### src/rtl/router_pkg.sv
// Shared types and defaults for the mux/demux router.
package router_pkg;

  typedef enum logic [1:0] {
    IDLE  = 2'd0,
    ROUTE = 2'd1,
    SCAN  = 2'd2
  } router_state_t;

  localparam int unsigned DefChW    = 4;
  localparam int unsigned DefNumCh  = 4;
  localparam int unsigned DefScanDiv = 4;

  // Select width for a channel count.
  function automatic int unsigned sel_w(input int unsigned n);
    return $clog2(n);
  endfunction

endpackage

### src/rtl/router_scan_ctr.sv
// Auto-scan channel stepper: holds each channel for SCAN_DIV cycles, then advances,
// wrapping from NUM_CH-1 back to 0.
module router_scan_ctr
  import router_pkg::*;
#(
  parameter int unsigned NUM_CH   = DefNumCh,
  parameter int unsigned SCAN_DIV = DefScanDiv
) (
  input  logic                       clk,
  input  logic                       rst,
  input  logic                       clr,
  input  logic                       run,
  output logic [sel_w(NUM_CH)-1:0]   scan_idx
);

  localparam int unsigned SelW = sel_w(NUM_CH);
  // Keep the divider at least one bit wide so SCAN_DIV=1 still elaborates.
  localparam int unsigned DivW = (SCAN_DIV > 1) ? $clog2(SCAN_DIV) : 1;
  localparam logic [DivW-1:0] DivLast = DivW'(SCAN_DIV - 1);
  localparam logic [SelW-1:0] IdxLast = SelW'(NUM_CH - 1);

  logic [DivW-1:0] div_q, div_d;
  logic [SelW-1:0] idx_q, idx_d;

  // Next-state: clear wins over counting; divider terminal count advances the index.
  always_comb begin
    div_d = div_q;
    idx_d = idx_q;
    if (clr) begin
      div_d = '0;
      idx_d = '0;
    end else if (run) begin
      if (div_q == DivLast) begin
        div_d = '0;
        idx_d = (idx_q == IdxLast) ? '0 : idx_q + 1'b1;
      end else begin
        div_d = div_q + 1'b1;
      end
    end
  end

  // Divider and index registers.
  always_ff @(posedge clk or posedge rst) begin
    if (rst) begin
      div_q <= '0;
      idx_q <= '0;
    end else begin
      div_q <= div_d;
      idx_q <= idx_d;
    end
  end

  assign scan_idx = idx_q;

endmodule

### src/rtl/mux_demux_router.sv
// Registered NUM_CH-channel mux/demux router with auto-scan.
// Stage 1 selects source data and destination; stage 2 writes the destination channel.
// Build option ROUTER_HOLD_EN: unwritten output channels keep their last value
// (latched demux). Without it, only the channel written this cycle is non-zero.
module mux_demux_router
  import router_pkg::*;
#(
  parameter int unsigned CH_W     = DefChW,
  parameter int unsigned NUM_CH   = DefNumCh,
  parameter int unsigned SCAN_DIV = DefScanDiv
) (
  input  logic                       clk,
  input  logic                       rst,
  input  logic [NUM_CH*CH_W-1:0]     din,
  input  logic [sel_w(NUM_CH)-1:0]   mux_sel,
  input  logic [sel_w(NUM_CH)-1:0]   demux_sel,
  input  logic                       enable,
  input  logic                       scan_en,
  output logic [NUM_CH*CH_W-1:0]     dout,
  output logic [sel_w(NUM_CH)-1:0]   cur_ch,
  output logic                       upd
);

  localparam int unsigned SEL_W = sel_w(NUM_CH);

  router_state_t state_q, state_d;

  logic [SEL_W-1:0]       scan_idx;
  logic                   scan_clr;
  logic                   scan_run;

  logic [SEL_W-1:0]       src;
  logic [SEL_W-1:0]       dst;
  logic                   valid1_q, valid1_d;
  logic [CH_W-1:0]        data1_q, data1_d;
  logic [SEL_W-1:0]       dst1_q, dst1_d;

  logic [NUM_CH*CH_W-1:0] dout_q, dout_d;
  logic [SEL_W-1:0]       cur_ch_q, cur_ch_d;
  logic                   upd_q, upd_d;

  // Mode FSM next-state.
  always_comb begin
    state_d = state_q;
    unique case (state_q)
      IDLE: begin
        if (enable) state_d = scan_en ? SCAN : ROUTE;
      end
      ROUTE: begin
        if (!enable)      state_d = IDLE;
        else if (scan_en) state_d = SCAN;
      end
      SCAN: begin
        if (!enable)       state_d = IDLE;
        else if (!scan_en) state_d = ROUTE;
      end
      default: state_d = IDLE;
    endcase
  end

  // Mode FSM register.
  always_ff @(posedge clk or posedge rst) begin
    if (rst) state_q <= IDLE;
    else     state_q <= state_d;
  end

  assign scan_run = (state_q == SCAN);
  // Leaving SCAN restarts the next scan from channel 0.
  assign scan_clr = (state_q == SCAN) && (state_d != SCAN);

  router_scan_ctr #(
    .NUM_CH   (NUM_CH),
    .SCAN_DIV (SCAN_DIV)
  ) u_scan_ctr (
    .clk      (clk),
    .rst      (rst),
    .clr      (scan_clr),
    .run      (scan_run),
    .scan_idx (scan_idx)
  );

  // Stage 1: pick source/destination; out-of-range selects never produce a write.
  always_comb begin
    src = mux_sel;
    dst = demux_sel;
    if (state_q == SCAN) begin
      src = scan_idx;
      dst = scan_idx;
    end
    valid1_d = (state_q != IDLE) && (32'(src) < NUM_CH) && (32'(dst) < NUM_CH);
    data1_d  = '0;
    for (int unsigned k = 0; k < NUM_CH; k++) begin
      if (32'(src) == k) data1_d = din[k*CH_W +: CH_W];
    end
    dst1_d = dst;
  end

  // Stage 1 registers.
  always_ff @(posedge clk or posedge rst) begin
    if (rst) begin
      valid1_q <= 1'b0;
      data1_q  <= '0;
      dst1_q   <= '0;
    end else begin
      valid1_q <= valid1_d;
      data1_q  <= data1_d;
      dst1_q   <= dst1_d;
    end
  end

  // Stage 2 next-state: write the destination channel.
  always_comb begin
`ifdef ROUTER_HOLD_EN
    dout_d = dout_q;
`else
    dout_d = '0;
`endif
    cur_ch_d = cur_ch_q;
    upd_d    = valid1_q;
    if (valid1_q) begin
      for (int unsigned k = 0; k < NUM_CH; k++) begin
        if (32'(dst1_q) == k) dout_d[k*CH_W +: CH_W] = data1_q;
      end
      cur_ch_d = dst1_q;
    end
  end

  // Stage 2 registers.
  always_ff @(posedge clk or posedge rst) begin
    if (rst) begin
      dout_q   <= '0;
      cur_ch_q <= '0;
      upd_q    <= 1'b0;
    end else begin
      dout_q   <= dout_d;
      cur_ch_q <= cur_ch_d;
      upd_q    <= upd_d;
    end
  end

  assign dout   = dout_q;
  assign cur_ch = cur_ch_q;
  assign upd    = upd_q;

endmodule
### config.mk
export PLATFORM = asap7
export DESIGN_NAME = mux_demux_router
export DESIGN_NICKNAME = d
export VERILOG_FILES = /design/src/rtl/router_pkg.sv /design/src/rtl/router_scan_ctr.sv /design/src/rtl/mux_demux_router.sv
export SDC_FILE = /design/constraint.sdc
export NUM_CORES = 1
export LEC_CHECK = 0
export BUFFER_PORTS_ARGS = -buffer_cell BUFx2_ASAP7_75t_R
export CAP_MARGIN = 15
export CORE_MARGIN = 1.2
export CORE_UTILIZATION = 35
export CORNER = WC
export CTS_CLUSTER_DIAMETER = 8
export DETAILED_ROUTE_END_ITERATION = 12
export GPL_TIMING_DRIVEN = 0
export HOLD_SLACK_MARGIN = 10.0
export SYNTH_ARGS = -nofsm -noshare
export SYNTH_HDL_FRONTEND = slang
export SYNTH_SLANG_ARGS = --single-unit
### constraint.sdc
# times in ps, capacitances in fF
create_clock -name clk -period 320 [get_ports clk]
set_input_delay 32 -clock clk [delete_from_list [all_inputs] [get_ports clk]]
set_output_delay 32 -clock clk [all_outputs]
set_load 2 [all_outputs]
Word-level counts from Yosys, hierarchy flattened --
Index checks and enable logic that the tools add are counted.
Operators by class: add/subtract/negate cells 2, equal/unequal tests 11, reduce and logical (&&, ||, !) cells 8, muxes and demuxes 25
Operators by type and width (count):
- $mux 4 | 8
- $mux 2 | 15
- $mux 16 | 1
- $eq 2x2->1 const B | 7
- $eq 2x1->1 const B | 3
- $logic_not 2->1 | 3
- $pmux 2 s3 | 1
- $reduce_bool 2->1 | 3
- $add 2x1->2 const B | 2
- $ne 2x2->1 const B | 1
- $reduce_and 2->1 | 1
- $logic_and 1x1->1 | 1
Storage, ports and cells: word-level logic and storage cells 55, flip-flop bits (word level) 32, output and inout bits 19, bits of input ports 24

Longest topological paths before layout --
Gate-level depths: netlist (run 1).
depth in word-level cells 7, gate-level depth with buffers 6, depth with buffers taken out 5

By module --
From an unflattened synthesis (run 1), not the netlist that was laid out.
Unflattened totals: cells, all modules 144, area, all modules 21.170 µm²
By module, submodules not included:
- mux_demux_router | cells each 121, times used 1, sequential area each 10.614 µm², area an instance 17.948 µm²
- router_scan_ctr | cells each 23, times used 1, sequential area each 1.516 µm², area an instance 3.222 µm²

Worst setup path after synthesis (run 1) --
No wires, ideal clock.
path kind register to register, from reg state_q[1], to reg u_scan_ctr.idx_q[1], in the netlist u_scan_ctr.scan_idx[1], period minus slack after synthesis 364.0 ps, required time 285.5 ps, data arrival time 329.5 ps, cell stages (with the launch flop) 6, setup time 34.5 ps, setup slack -44.0 ps, path buffers 0, cell sequence DFFASRHQNx1 INVx2 NAND2x2 OR4x1 XOR2x2 OA21x2
Between the ends: longest elaborated chain between the ends 7, elaborated cells on any way between the ends 15, those cells by class eq/ne: 3; mux: 7; reduce/logical: 5
Ends and longest elaborated chain:
- start: declaration | line mux_demux_router.sv:26 | router_state_t state_q, state_d;
- start signal: assignment | line mux_demux_router.sv:64 | else state_q <= state_d;
- $mux 2 (on tied branches) | line mux_demux_router.sv:55, mux_demux_router.sv:51
- $mux 2 (on tied branches) | line mux_demux_router.sv:54, mux_demux_router.sv:50
- $pmux 2 s3 | line mux_demux_router.sv:45 | unique case (state_q)
- $ne 2x2->1 | line mux_demux_router.sv:69 | assign scan_clr = (state_q == SCAN) && (state_d != SCAN);
- $logic_and 1x1->1 | line mux_demux_router.sv:69
- $reduce_bool 2->1 (no source line)
- $reduce_and 2->1 (no source line)
- end signal: assignment | line router_scan_ctr.sv:49 | idx_q <= idx_d;
- end: declaration | line router_scan_ctr.sv:23 | logic [SelW-1:0] idx_q, idx_d;
Parallel ways exist; a longest one is shown, timed or not. A chain may end at the register's enable or synchronous reset.

Worst setup path in the final report (run 1) --
from reg state_q[0], to reg data1_q[3]
Between the ends: longest elaborated chain between the ends 7, elaborated cells on any way between the ends 10, those cells by class eq/ne: 4; mux: 5; reduce/logical: 1
Ends and longest elaborated chain:
- $eq 2x2->1 * | line mux_demux_router.sv:86 | if (state_q == SCAN) begin
- $mux 2 * | line mux_demux_router.sv:86
- $logic_not 2->1 | line mux_demux_router.sv:93 | if (32'(src) == k) data1_d = din[k*CH_W +: CH_W];
- $mux 4 (3 in series) | line mux_demux_router.sv:93
- $mux 4 * | line mux_demux_router.sv:93
- via data1_d[3] | line mux_demux_router.sv:35 | logic [CH_W-1:0] data1_q, data1_d;
- end signal: assignment | line mux_demux_router.sv:106 | data1_q <= data1_d;
- end: declaration | line mux_demux_router.sv:35
Mark *: on every way through the listed nets, which the timed path passes. The rest lies on a longest branch.

==> results of run 1 <==
## report_power, final
| part | leakage (nW) | switching, W | total (W) | internal (W) |
|---|---|---|---|---|
| Combinational | 213 | 0.0000194 | 0.0000399 | 0.0000203 |
| Clock | 9.90 | 0.0000280 | 0.0000533 | 0.0000253 |
| Sequential | 66.5 | 0.00000448 | 0.0000740 | 0.0000694 |
## worst paths after layout
path / start / to / slack (ps) / cells after the start
hold / removal: din[10] / data1_q[2]$_DFF_PP0_ / 16 / 4
setup reg to reg: state_q[0]$_DFF_PP0_ / data1_q[3]$_DFF_PP0_ / -31 / 5
hold reg to reg: upd_d$_DFF_PP0_ / upd$_DFF_PP0_ / 77 / 1
max in group asynchronous: rst / dout[4]$_DFF_PP0_ / 189 / 5
min in group asynchronous: rst / data1_q[2]$_DFF_PP0_ / 25 / 4
setup / recovery: state_q[0]$_DFF_PP0_ / data1_q[3]$_DFF_PP0_ / -31 / 5
## through the flow
step / utilization, % / setup TNS (ps) / setup slack, ps / cells / power (W)
finish: 52.3 / -143 / -30.9 / 307 / 0.000167
global route: 52.3 / -220 / -43.1 / 307 / 0.000175
CTS: 51.5 / -143 / -31.8 / 303 / 0.000167
detailed placement: 47.3 / -306 / -56.5 / 272 / 0.000111
global placement: 46.8 / -305 / -54.6 / 271 / 0.000110
floorplan: - / -196 / -37.6 / 173 / 0.000100
## final cells by class
type | instances | area (um^2)
tie | 32 | 1.40
inverter | 32 | 1.46
timing repair buffer | 71 | 5.54
clock buffer | 8 | 0.685
buffer | 4 | 0.292
multi-input combinational | 72 | 7.19
tap | 56 | 1.63
sequential | 32 | 12.1
fill | 345 | 27.6
## flip-flops by register name (all words and copies together) (netlist names)
name                 flops
u_scan_ctr.scan_idx      2
state_q                  2
data1_q                  4
dst1_q                   2
upd_d                    1
cur_ch                   2
u_scan_ctr.div_q         2
upd                      1
dout                    16
## kinds of logic after synthesis
family	after synthesis	share of synthesized area, %
buf+inv	37	8.57
other cells	1	0.207
flops	32	57.5
xor+xnor	1	0.760
simple gates	46	20.2
compound gates	25	12.7
## Yosys cell counts, drive strengths merged
master and n:
INV 32, AND2 6, OA22 3, AND4 2, TIEHI 1, OR3 5
NAND2 9, XOR2 1, OA211 2, OR4 2, AOI21 3, AO21 11
AOI211 1, DFFASRHQN 32, BUF 5, OAI21 1, AND3 13, NOR2 9
OA21 4
## critical path: stages, from the launching register on
cell	delay [ps]
DFFASRHQNx1	121
INVx3	21
OR3x2	71
NAND2x2	40
AND2x2	38
OA22x2	31
## per-layer routing
layer  up-vias  part of all wire [%]  wire length, um  GRT usage, %
M6           0                     0                0             0
M7           -                     0                0             0
M3          59                    46              161          8.74
M1         628                     -                -             -
M2         768                    36              126          8.45
M5           0                   4.0               14          1.58
M4          17                    14               49          3.69
## timing repair
action / CTS / global route
hold buffers: 12 / 3
endpoints found under the hold margin: 17 / 2
setup buffers: 12 / 1
resized for setup: 1 / 6
pin swaps: 8 / 7
setup endpoints to repair: 6 / 6
==> reports/qor.yml, run 1 <==
h-tree-depth: 2
worst_slew_pin_slew_ps: 104
required_ps: 365
final_hold_viol_count: 0
relSlewSlack_pct: 67.5
place_congestion: 0.514
status: "finished, violations left"
crit_path_end_kind: "register"
cts_buffers: 5
ant_nets: 0
ir_drop_v: 0.00161
cts_buffer_depth: 2
holdWs_ps: 16.0
clk_pin_slew_worst_paths_ps: 44
dr.pass1.iters: 2
viasPerCell: 4.79
root_buffer: "BUFx2"
path_max_fanout: 8
portBuffers: 42
post-route-period-util_pct: 110
row_count: 28
track_usage_pct: 4.55
wl_per_cell_um: 1.14
grt_max_degree: 19
cp-start-kind: "register"
max_freq_mhz: 2850
yosysTopAreaCellShare_pct: 57.5
arrival_ps: 396
drt_iter0_markers: 14
areaGrowthSynthToFinish_pct: 43.7
setup_violations: 7
p_leak_nw: 289
synth_area_per_cell_um2: 0.149
clk_latency_ps: 73
grt-ovfl-total: 0
start_util_pct: 36.4
die_x_um: 10.2
rsz0062_at_grt: "yes"
p_per_area_nw_per_um2: 5510
grt_pass1_wl_um: 600
postLayoutCellArea_um2: 30.3
critPathKind: "reg -> reg"
fin_ws_ps: -30.9
finalMaxSlewViolations: 0
final_cell_mix: "75 x BUFx2, 32 x DFFASRHQNx1, 32 x TIEHIx1"
dieArea_um2: 103
failed_checks: "setup timing"
final_common_cell: "BUFx2"
clock_skew_ps: 6.40
antennaDiodeCount: 0
cts.sinks: 32
drive_gt1_share_pct: 42.2
dp.final_hpwl_um: 271
synth_area_um2: 21.1
min_path_type: "in -> reg"
place_area_um2: 27.4
synth.distinct_cells: 24
period_needed_ps: 351
core_um2: 58.0
yosys-top-cells-area: "DFFASRHQNx1 57%, INVx1 6.2%, AND3x1 5.4%, AO21x1 4.6%, NOR2x1 3.7%"
die_h_um: 10.2
yosysSeqAreaShare_pct: 57.5
cts_tree: "built"
synth_cells: 142
fin_nets: 274
routed_wirelength_um: 351
max-cap-violations: 0
synth-seq-cells: 32
io_pins: 43
drc: 0
grt_pass1_vias: 1471
synth.largest_area_cell: "DFFASRHQNx1"
vias: 1472
ys.warnings.count: 1
Note: power is estimated with default switching activity, not from simulation.
==> run 2: changes to the inputs <==
--- a/config.mk
+++ b/config.mk
@@ -17,3 +17,4 @@
 export SYNTH_ARGS = -nofsm -noshare
 export SYNTH_HDL_FRONTEND = slang
 export SYNTH_SLANG_ARGS = --single-unit
+export TNS_END_PERCENT = 20
==> run 2 against run 1 <==
Wire length grew 2.6%. Sequential share of layout area is essentially flat. The flow still finishes with violations (setup timing). Total power grew 3.5%. Non-clock buffer count grew 1. Clock skew grew 1.3 ps.
==> reports/qor.yml, run 2 (synthesis results as in run 1) <==
status: "finished, violations left"
failed_checks: "setup timing"
comb_power_share_pct: 22.9
fin_ws_ps: -34.0
crit_end: "data1_q[1]$_DFF_PP0_"
setup_violations: 7
final_hold_viol_count: 0
rsz0062_at_grt: "yes"
place_congestion: 0.504
period_needed_ps: 354
timing.rr.end: "data1_q[1]$_DFF_PP0_"
total_power_w: 0.000173
p_per_area_nw_per_um2: 5710
fin_util_pct: 52.3
row_count: 28
pwr-share-clk_pct: 34.4
post-route-period-util_pct: 111
root_buffer: "BUFx2"
h-tree-depth: 2
wl_per_cell_um: 1.17
start_util_pct: 36.4
grt-ovfl-total: 0
ant_nets: 0
switching_power_w: 0.0000536
largest_reg_flops: 16
antennaDiodeCount: 0
dp_slack_ps: -56.2
startpoint: "state_q[1]$_DFF_PP0_"
max-cap-violations: 0
critPathKind: "reg -> reg"
clock_skew_ps: 7.73
clk_pin_slew_worst_paths_ps: 46
power_frac_seq_pct: 42.7
relSlewSlack_pct: 62.8
worst_slew_pin_slew_ps: 119
routed_wirelength_um: 360
reg2regPathDepth: 5
drc: 0
fin_nets: 275
cts_buffer_depth: 2
holdWs_ps: 16.3
io_pins: 43
grt_pass1_wl_um: 618
clk_latency_ps: 74
die_h_um: 10.2
grt_pass1_vias: 1464
cp-start-kind: "register"
path_max_fanout: 6
cts_tree: "built"
dp.final_hpwl_um: 273
vias: 1456
final_common_cell: "BUFx2"
reg2reg_setup_slack_ps: -34
die_x_um: 10.2
setup_tns_ps: -170
required_ps: 367
arrival_ps: 401
drt_iter0_markers: 15
max_freq_mhz: 2820
viasPerCell: 4.73
switching_share_pct: 31.0
final_cell_mix: "77 x BUFx2, 32 x DFFASRHQNx1, 32 x TIEHIx1"
grt_max_degree: 18
ir_drop_v: 0.00138
crit_path_end_kind: "register"
drive_gt1_share_pct: 42.5
core_um2: 58.0
internal_power_w: 0.000119
dr.pass1.iters: 2
finalMaxSlewViolations: 0
reg2reg_from: "state_q[1]$_DFF_PP0_"
areaGrowthSynthToFinish_pct: 43.7
cts_buffers: 5
portBuffers: 42
dieArea_um2: 103
min_path_type: "in -> reg"
p_leak_nw: 287
cts.sinks: 32
track_usage_pct: 4.67
==> run 2: how the worst min path moves through the flow <==
stage | cells after the start | to | slack (ps) | start
after floorplan | 2 | dst1_q[1]$_DFF_PP0_ | 40 | demux_sel[1]
after detailed placement | 2 | data1_q[2]$_DFF_PP0_ | 68 | rst
after CTS | 4 | data1_q[2]$_DFF_PP0_ | 11 | din[14]
final | 3 | data1_q[0]$_DFF_PP0_ | 16 | din[12]
after global routing | 3 | data1_q[3]$_DFF_PP0_ | 10 | din[3]
after global placement | 3 | dst1_q[1]$_DFF_PP0_ | 68 | demux_sel[1]
==> run 2: area by class of cell <==
cell class	count	area (um^2)
buffer	5	0.365
clock buffer	7	0.714
clock inverter	1	0.0729
fill	319	27.7
inverter	32	1.46
multi-input combinational	72	7.13
sequential	32	12.1
tap	56	1.63
tie	32	1.40
timing repair buffer	71	5.41
==> run 2: metal layers <==
| metal | global-route usage (%) | wire (um) |
|---|---|---|
| M6 | 0 | 0 |
| M4 | 3.65 | 51 |
| M5 | 1.33 | 8 |
| M7 | 0 | 0 |
| M2 | 9.39 | 133 |
| M3 | 8.68 | 166 |
==> run 2: through the flow <==
| step | area (um^2) | std cells |
|---|---|---|
| 2_1_floorplan | 22.5 | 173 |
| 3_3_place_gp | 27.1 | 271 |
| 3_5_place_dp | 27.4 | 272 |
| 4_1_cts | 29.9 | 303 |
| 5_1_grt | 30.3 | 308 |
| 6_report | 30.3 | 308 |
==> run 2: power groups by stage <==
stage               combinational [W]  clock [W]  sequential (W)
floorplan                   0.0000245          0       0.0000756
global placement            0.0000335          0       0.0000763
detailed placement          0.0000343          0       0.0000763
CTS                         0.0000388  0.0000612       0.0000740
global route                0.0000422  0.0000648       0.0000744
finish                      0.0000395  0.0000595       0.0000740
==> run 2: worst max-delay path, stage by stage, from the launching register on <==
cell         delay, ps
DFFASRHQNx1        126
BUFx3               46
OAI21x1             47
AND3x1              47
AO21x1              26
OA22x2              33
==> run 2: timing repair <==
action,4_1_cts,5_1_grt
resized for setup,3,0
setup buffers,8,0
hold buffers,15,5
pin swaps,4,1
hold endpoints to repair,23,4
setup endpoints to repair,6,7
==> run 3: changes to the inputs <==
--- a/config.mk
+++ b/config.mk
@@ -8,12 +8,12 @@
 export BUFFER_PORTS_ARGS = -buffer_cell BUFx2_ASAP7_75t_R
 export CAP_MARGIN = 15
 export CORE_MARGIN = 1.2
-export CORE_UTILIZATION = 35
+export CORE_UTILIZATION = 30
 export CORNER = WC
 export CTS_CLUSTER_DIAMETER = 8
 export DETAILED_ROUTE_END_ITERATION = 12
-export GPL_TIMING_DRIVEN = 0
 export HOLD_SLACK_MARGIN = 10.0
+export SKIP_LAST_GASP = 1
 export SYNTH_ARGS = -nofsm -noshare
 export SYNTH_HDL_FRONTEND = slang
 export SYNTH_SLANG_ARGS = --single-unit
==> run 3 against run 2 <==
The run still ends with setup timing unresolved. Design area down 1.0%. Worst setup slack gained 14 ps. Register-to-register slack better by 14 ps. Via count rose by 3.4%. Sequential power increased by 0.8%. Final cell count up 0.32%. Global-route usage is 0.56 points lower. Clock skew is 0.90 ps lower. Sequential cell count unchanged. Maximum frequency rose by 4.0%. Combinational power down 4%. Largest power group unchanged.
==> reports/qor.yml, run 3 (synthesis results as in run 1) <==
worstHoldPathCells: 4
root_buffer: "BUFx2"
clk_pin_slew_worst_paths_ps: 46
topRoutingLayerUsed: "M5"
areaGrowthSynthToFinish_pct: 42.2
wl_per_cell_um: 1.20
setup_violations: 6
portBuffers: 42
reg2regPathDepth: 5
routed_wirelength_um: 372
internal_power_w: 0.000115
status: "finished, violations left"
drt_iter0_markers: 32
die_h_um: 10.8
cts_tree: "built"
cts.sinks: 32
comb_power_share_pct: 22.4
crit_path_end_kind: "register"
row_count: 30
arrival_ps: 387
dr_wl_m4_um: 52
fin_ws_ps: -20.3
h-tree-depth: 2
p_per_area_nw_per_um2: 5640
viasPerCell: 4.87
seqCellArea_um2: 12.1
relSlewSlack_pct: 36.7
finalMaxSlewViolations: 0
dr.pass1.iters: 2
failed_checks: "setup timing"
switching_share_pct: 32.1
holdPathEnd: "data1_q[2]$_DFF_PP0_"
io_pins: 43
holdWs_ps: 15.4
power_frac_seq_pct: 44.1
ant_nets: 0
ir_drop_v: 0.00185
holdCritStartpoint: "din[14]"
track_usage_pct: 4.11
worst_slew_pin_slew_ps: 203
clk_latency_ps: 74
grt_max_degree: 33
start_util_pct: 31.3
dp.final_hpwl_um: 301
grt_pass1_vias: 1424
required_ps: 367
core_um2: 67.4
path_max_fanout: 6
final_cell_mix: "76 x BUFx2, 32 x DFFASRHQNx1, 32 x TIEHIx1"
place_congestion: 0.540
post-route-period-util_pct: 106
reg2reg_setup_slack_ps: -20
wl_m2_um: 137
fin_nets: 272
max_freq_mhz: 2940
p_leak_nw: 280
cp-start-kind: "register"
min_path_type: "in -> reg"
grt_pass1_wl_um: 606
drc: 0
cts_buffer_depth: 2
critPathKind: "reg -> reg"
fin_util_pct: 44.5
vias: 1506
grt-ovfl-total: 0
timing.rr.end: "data1_q[1]$_DFF_PP0_"
pwr-share-clk_pct: 33.5
final_hold_viol_count: 0
max-cap-violations: 0
period_needed_ps: 340
switching_power_w: 0.0000544
reg2reg_from: "state_q[1]$_DFF_PP0_"
multi_input_area_um2: 7.13
largest_reg_flops: 16
final.fill_count: 388
final_common_cell: "BUFx2"
clock_skew_ps: 6.84
rsz0062_at_grt: "yes"
drive_gt1_share_pct: 41.8
dieArea_um2: 116
m3_length_um: 171
cts_buffers: 5
dp_slack_ps: -19.6
die_x_um: 10.8
antennaDiodeCount: 0
-- run 3: cell count changes in the layout (fill, tap and decap cells not counted) --
cell | previous run | this run
BUFx8 | 2 | 0
BUFx2 | 77 | 76
-- run 3: worst max-delay path: stages, from the launching register on --
cell and delay, ps:
DFFASRHQNx1 119, BUFx3 43, OAI21x1 47, AND3x1 49
AO21x1 25, OA22x2 31
-- run 3: worst max-delay path by stage --
stage | from | endpoint | slack, ps | cells past startpoint
after floorplan | state_q[1]$_DFF_PP0_ | u_scan_ctr.scan_idx[1]$_DFFE_PP0P_ | -38 | 5
after global placement | state_q[1]$_DFF_PP0_ | data1_q[0]$_DFF_PP0_ | -17 | 5
after detailed placement | state_q[1]$_DFF_PP0_ | data1_q[3]$_DFF_PP0_ | -20 | 5
after CTS | state_q[1]$_DFF_PP0_ | data1_q[1]$_DFF_PP0_ | -21 | 5
after global routing | state_q[1]$_DFF_PP0_ | data1_q[1]$_DFF_PP0_ | -33 | 5
final | state_q[1]$_DFF_PP0_ | data1_q[1]$_DFF_PP0_ | -20 | 5
-- run 3: layout make-up --
type                            count  area share, %
Clock buffer                        7           2.14
Clock inverter                      1          0.243
Inverter                           32           4.86
Multi-Input combinational cell     72           23.8
Sequential cell                    32           40.4
Tap cell                           60           5.83
Tie cell                           32           4.66
Timing Repair Buffer               73           18.1
-- run 3: per-layer routing --
layer  track usage (%)  vias up
M1                   -      624
M7                   0        -
M2                7.94      798
M6                   0        0
M4                3.22       16
M5               0.992        0
M3                8.00       68
-- run 3: power by group through the flow --
| stage | Clock [W] | Sequential, W | Combinational [W] |
|---|---|---|---|
| global placement | 0 | 0.0000766 | 0.0000346 |
| detailed placement | 0 | 0.0000766 | 0.0000348 |
| floorplan | 0 | 0.0000756 | 0.0000245 |
| CTS | 0.0000584 | 0.0000746 | 0.0000377 |
| finish | 0.0000567 | 0.0000746 | 0.0000379 |
| global route | 0.0000614 | 0.0000751 | 0.0000404 |
-- run 3: repair_timing --
action                     CTS  global route
pin swaps                    2             1
gates resized for setup      3             0
hold buffers                13             3
setup buffers                3             0
setup endpoints to repair    6             7
cloned                       0             0
hold endpoints to repair    36             3
-- run 3: stage by stage --
step | std cells | TNS (ps) | cell area [um^2] | power [W]
5_1_grt | 309 | -182 | 30.0 | 0.000177
3_3_place_gp | 282 | -90.5 | 27.8 | 0.000111
2_1_floorplan | 173 | -205 | 22.5 | 0.000100
6_report | 309 | -107 | 30.0 | 0.000169
3_5_place_dp | 282 | -104 | 27.8 | 0.000111
4_1_cts | 306 | -105 | 29.8 | 0.000171
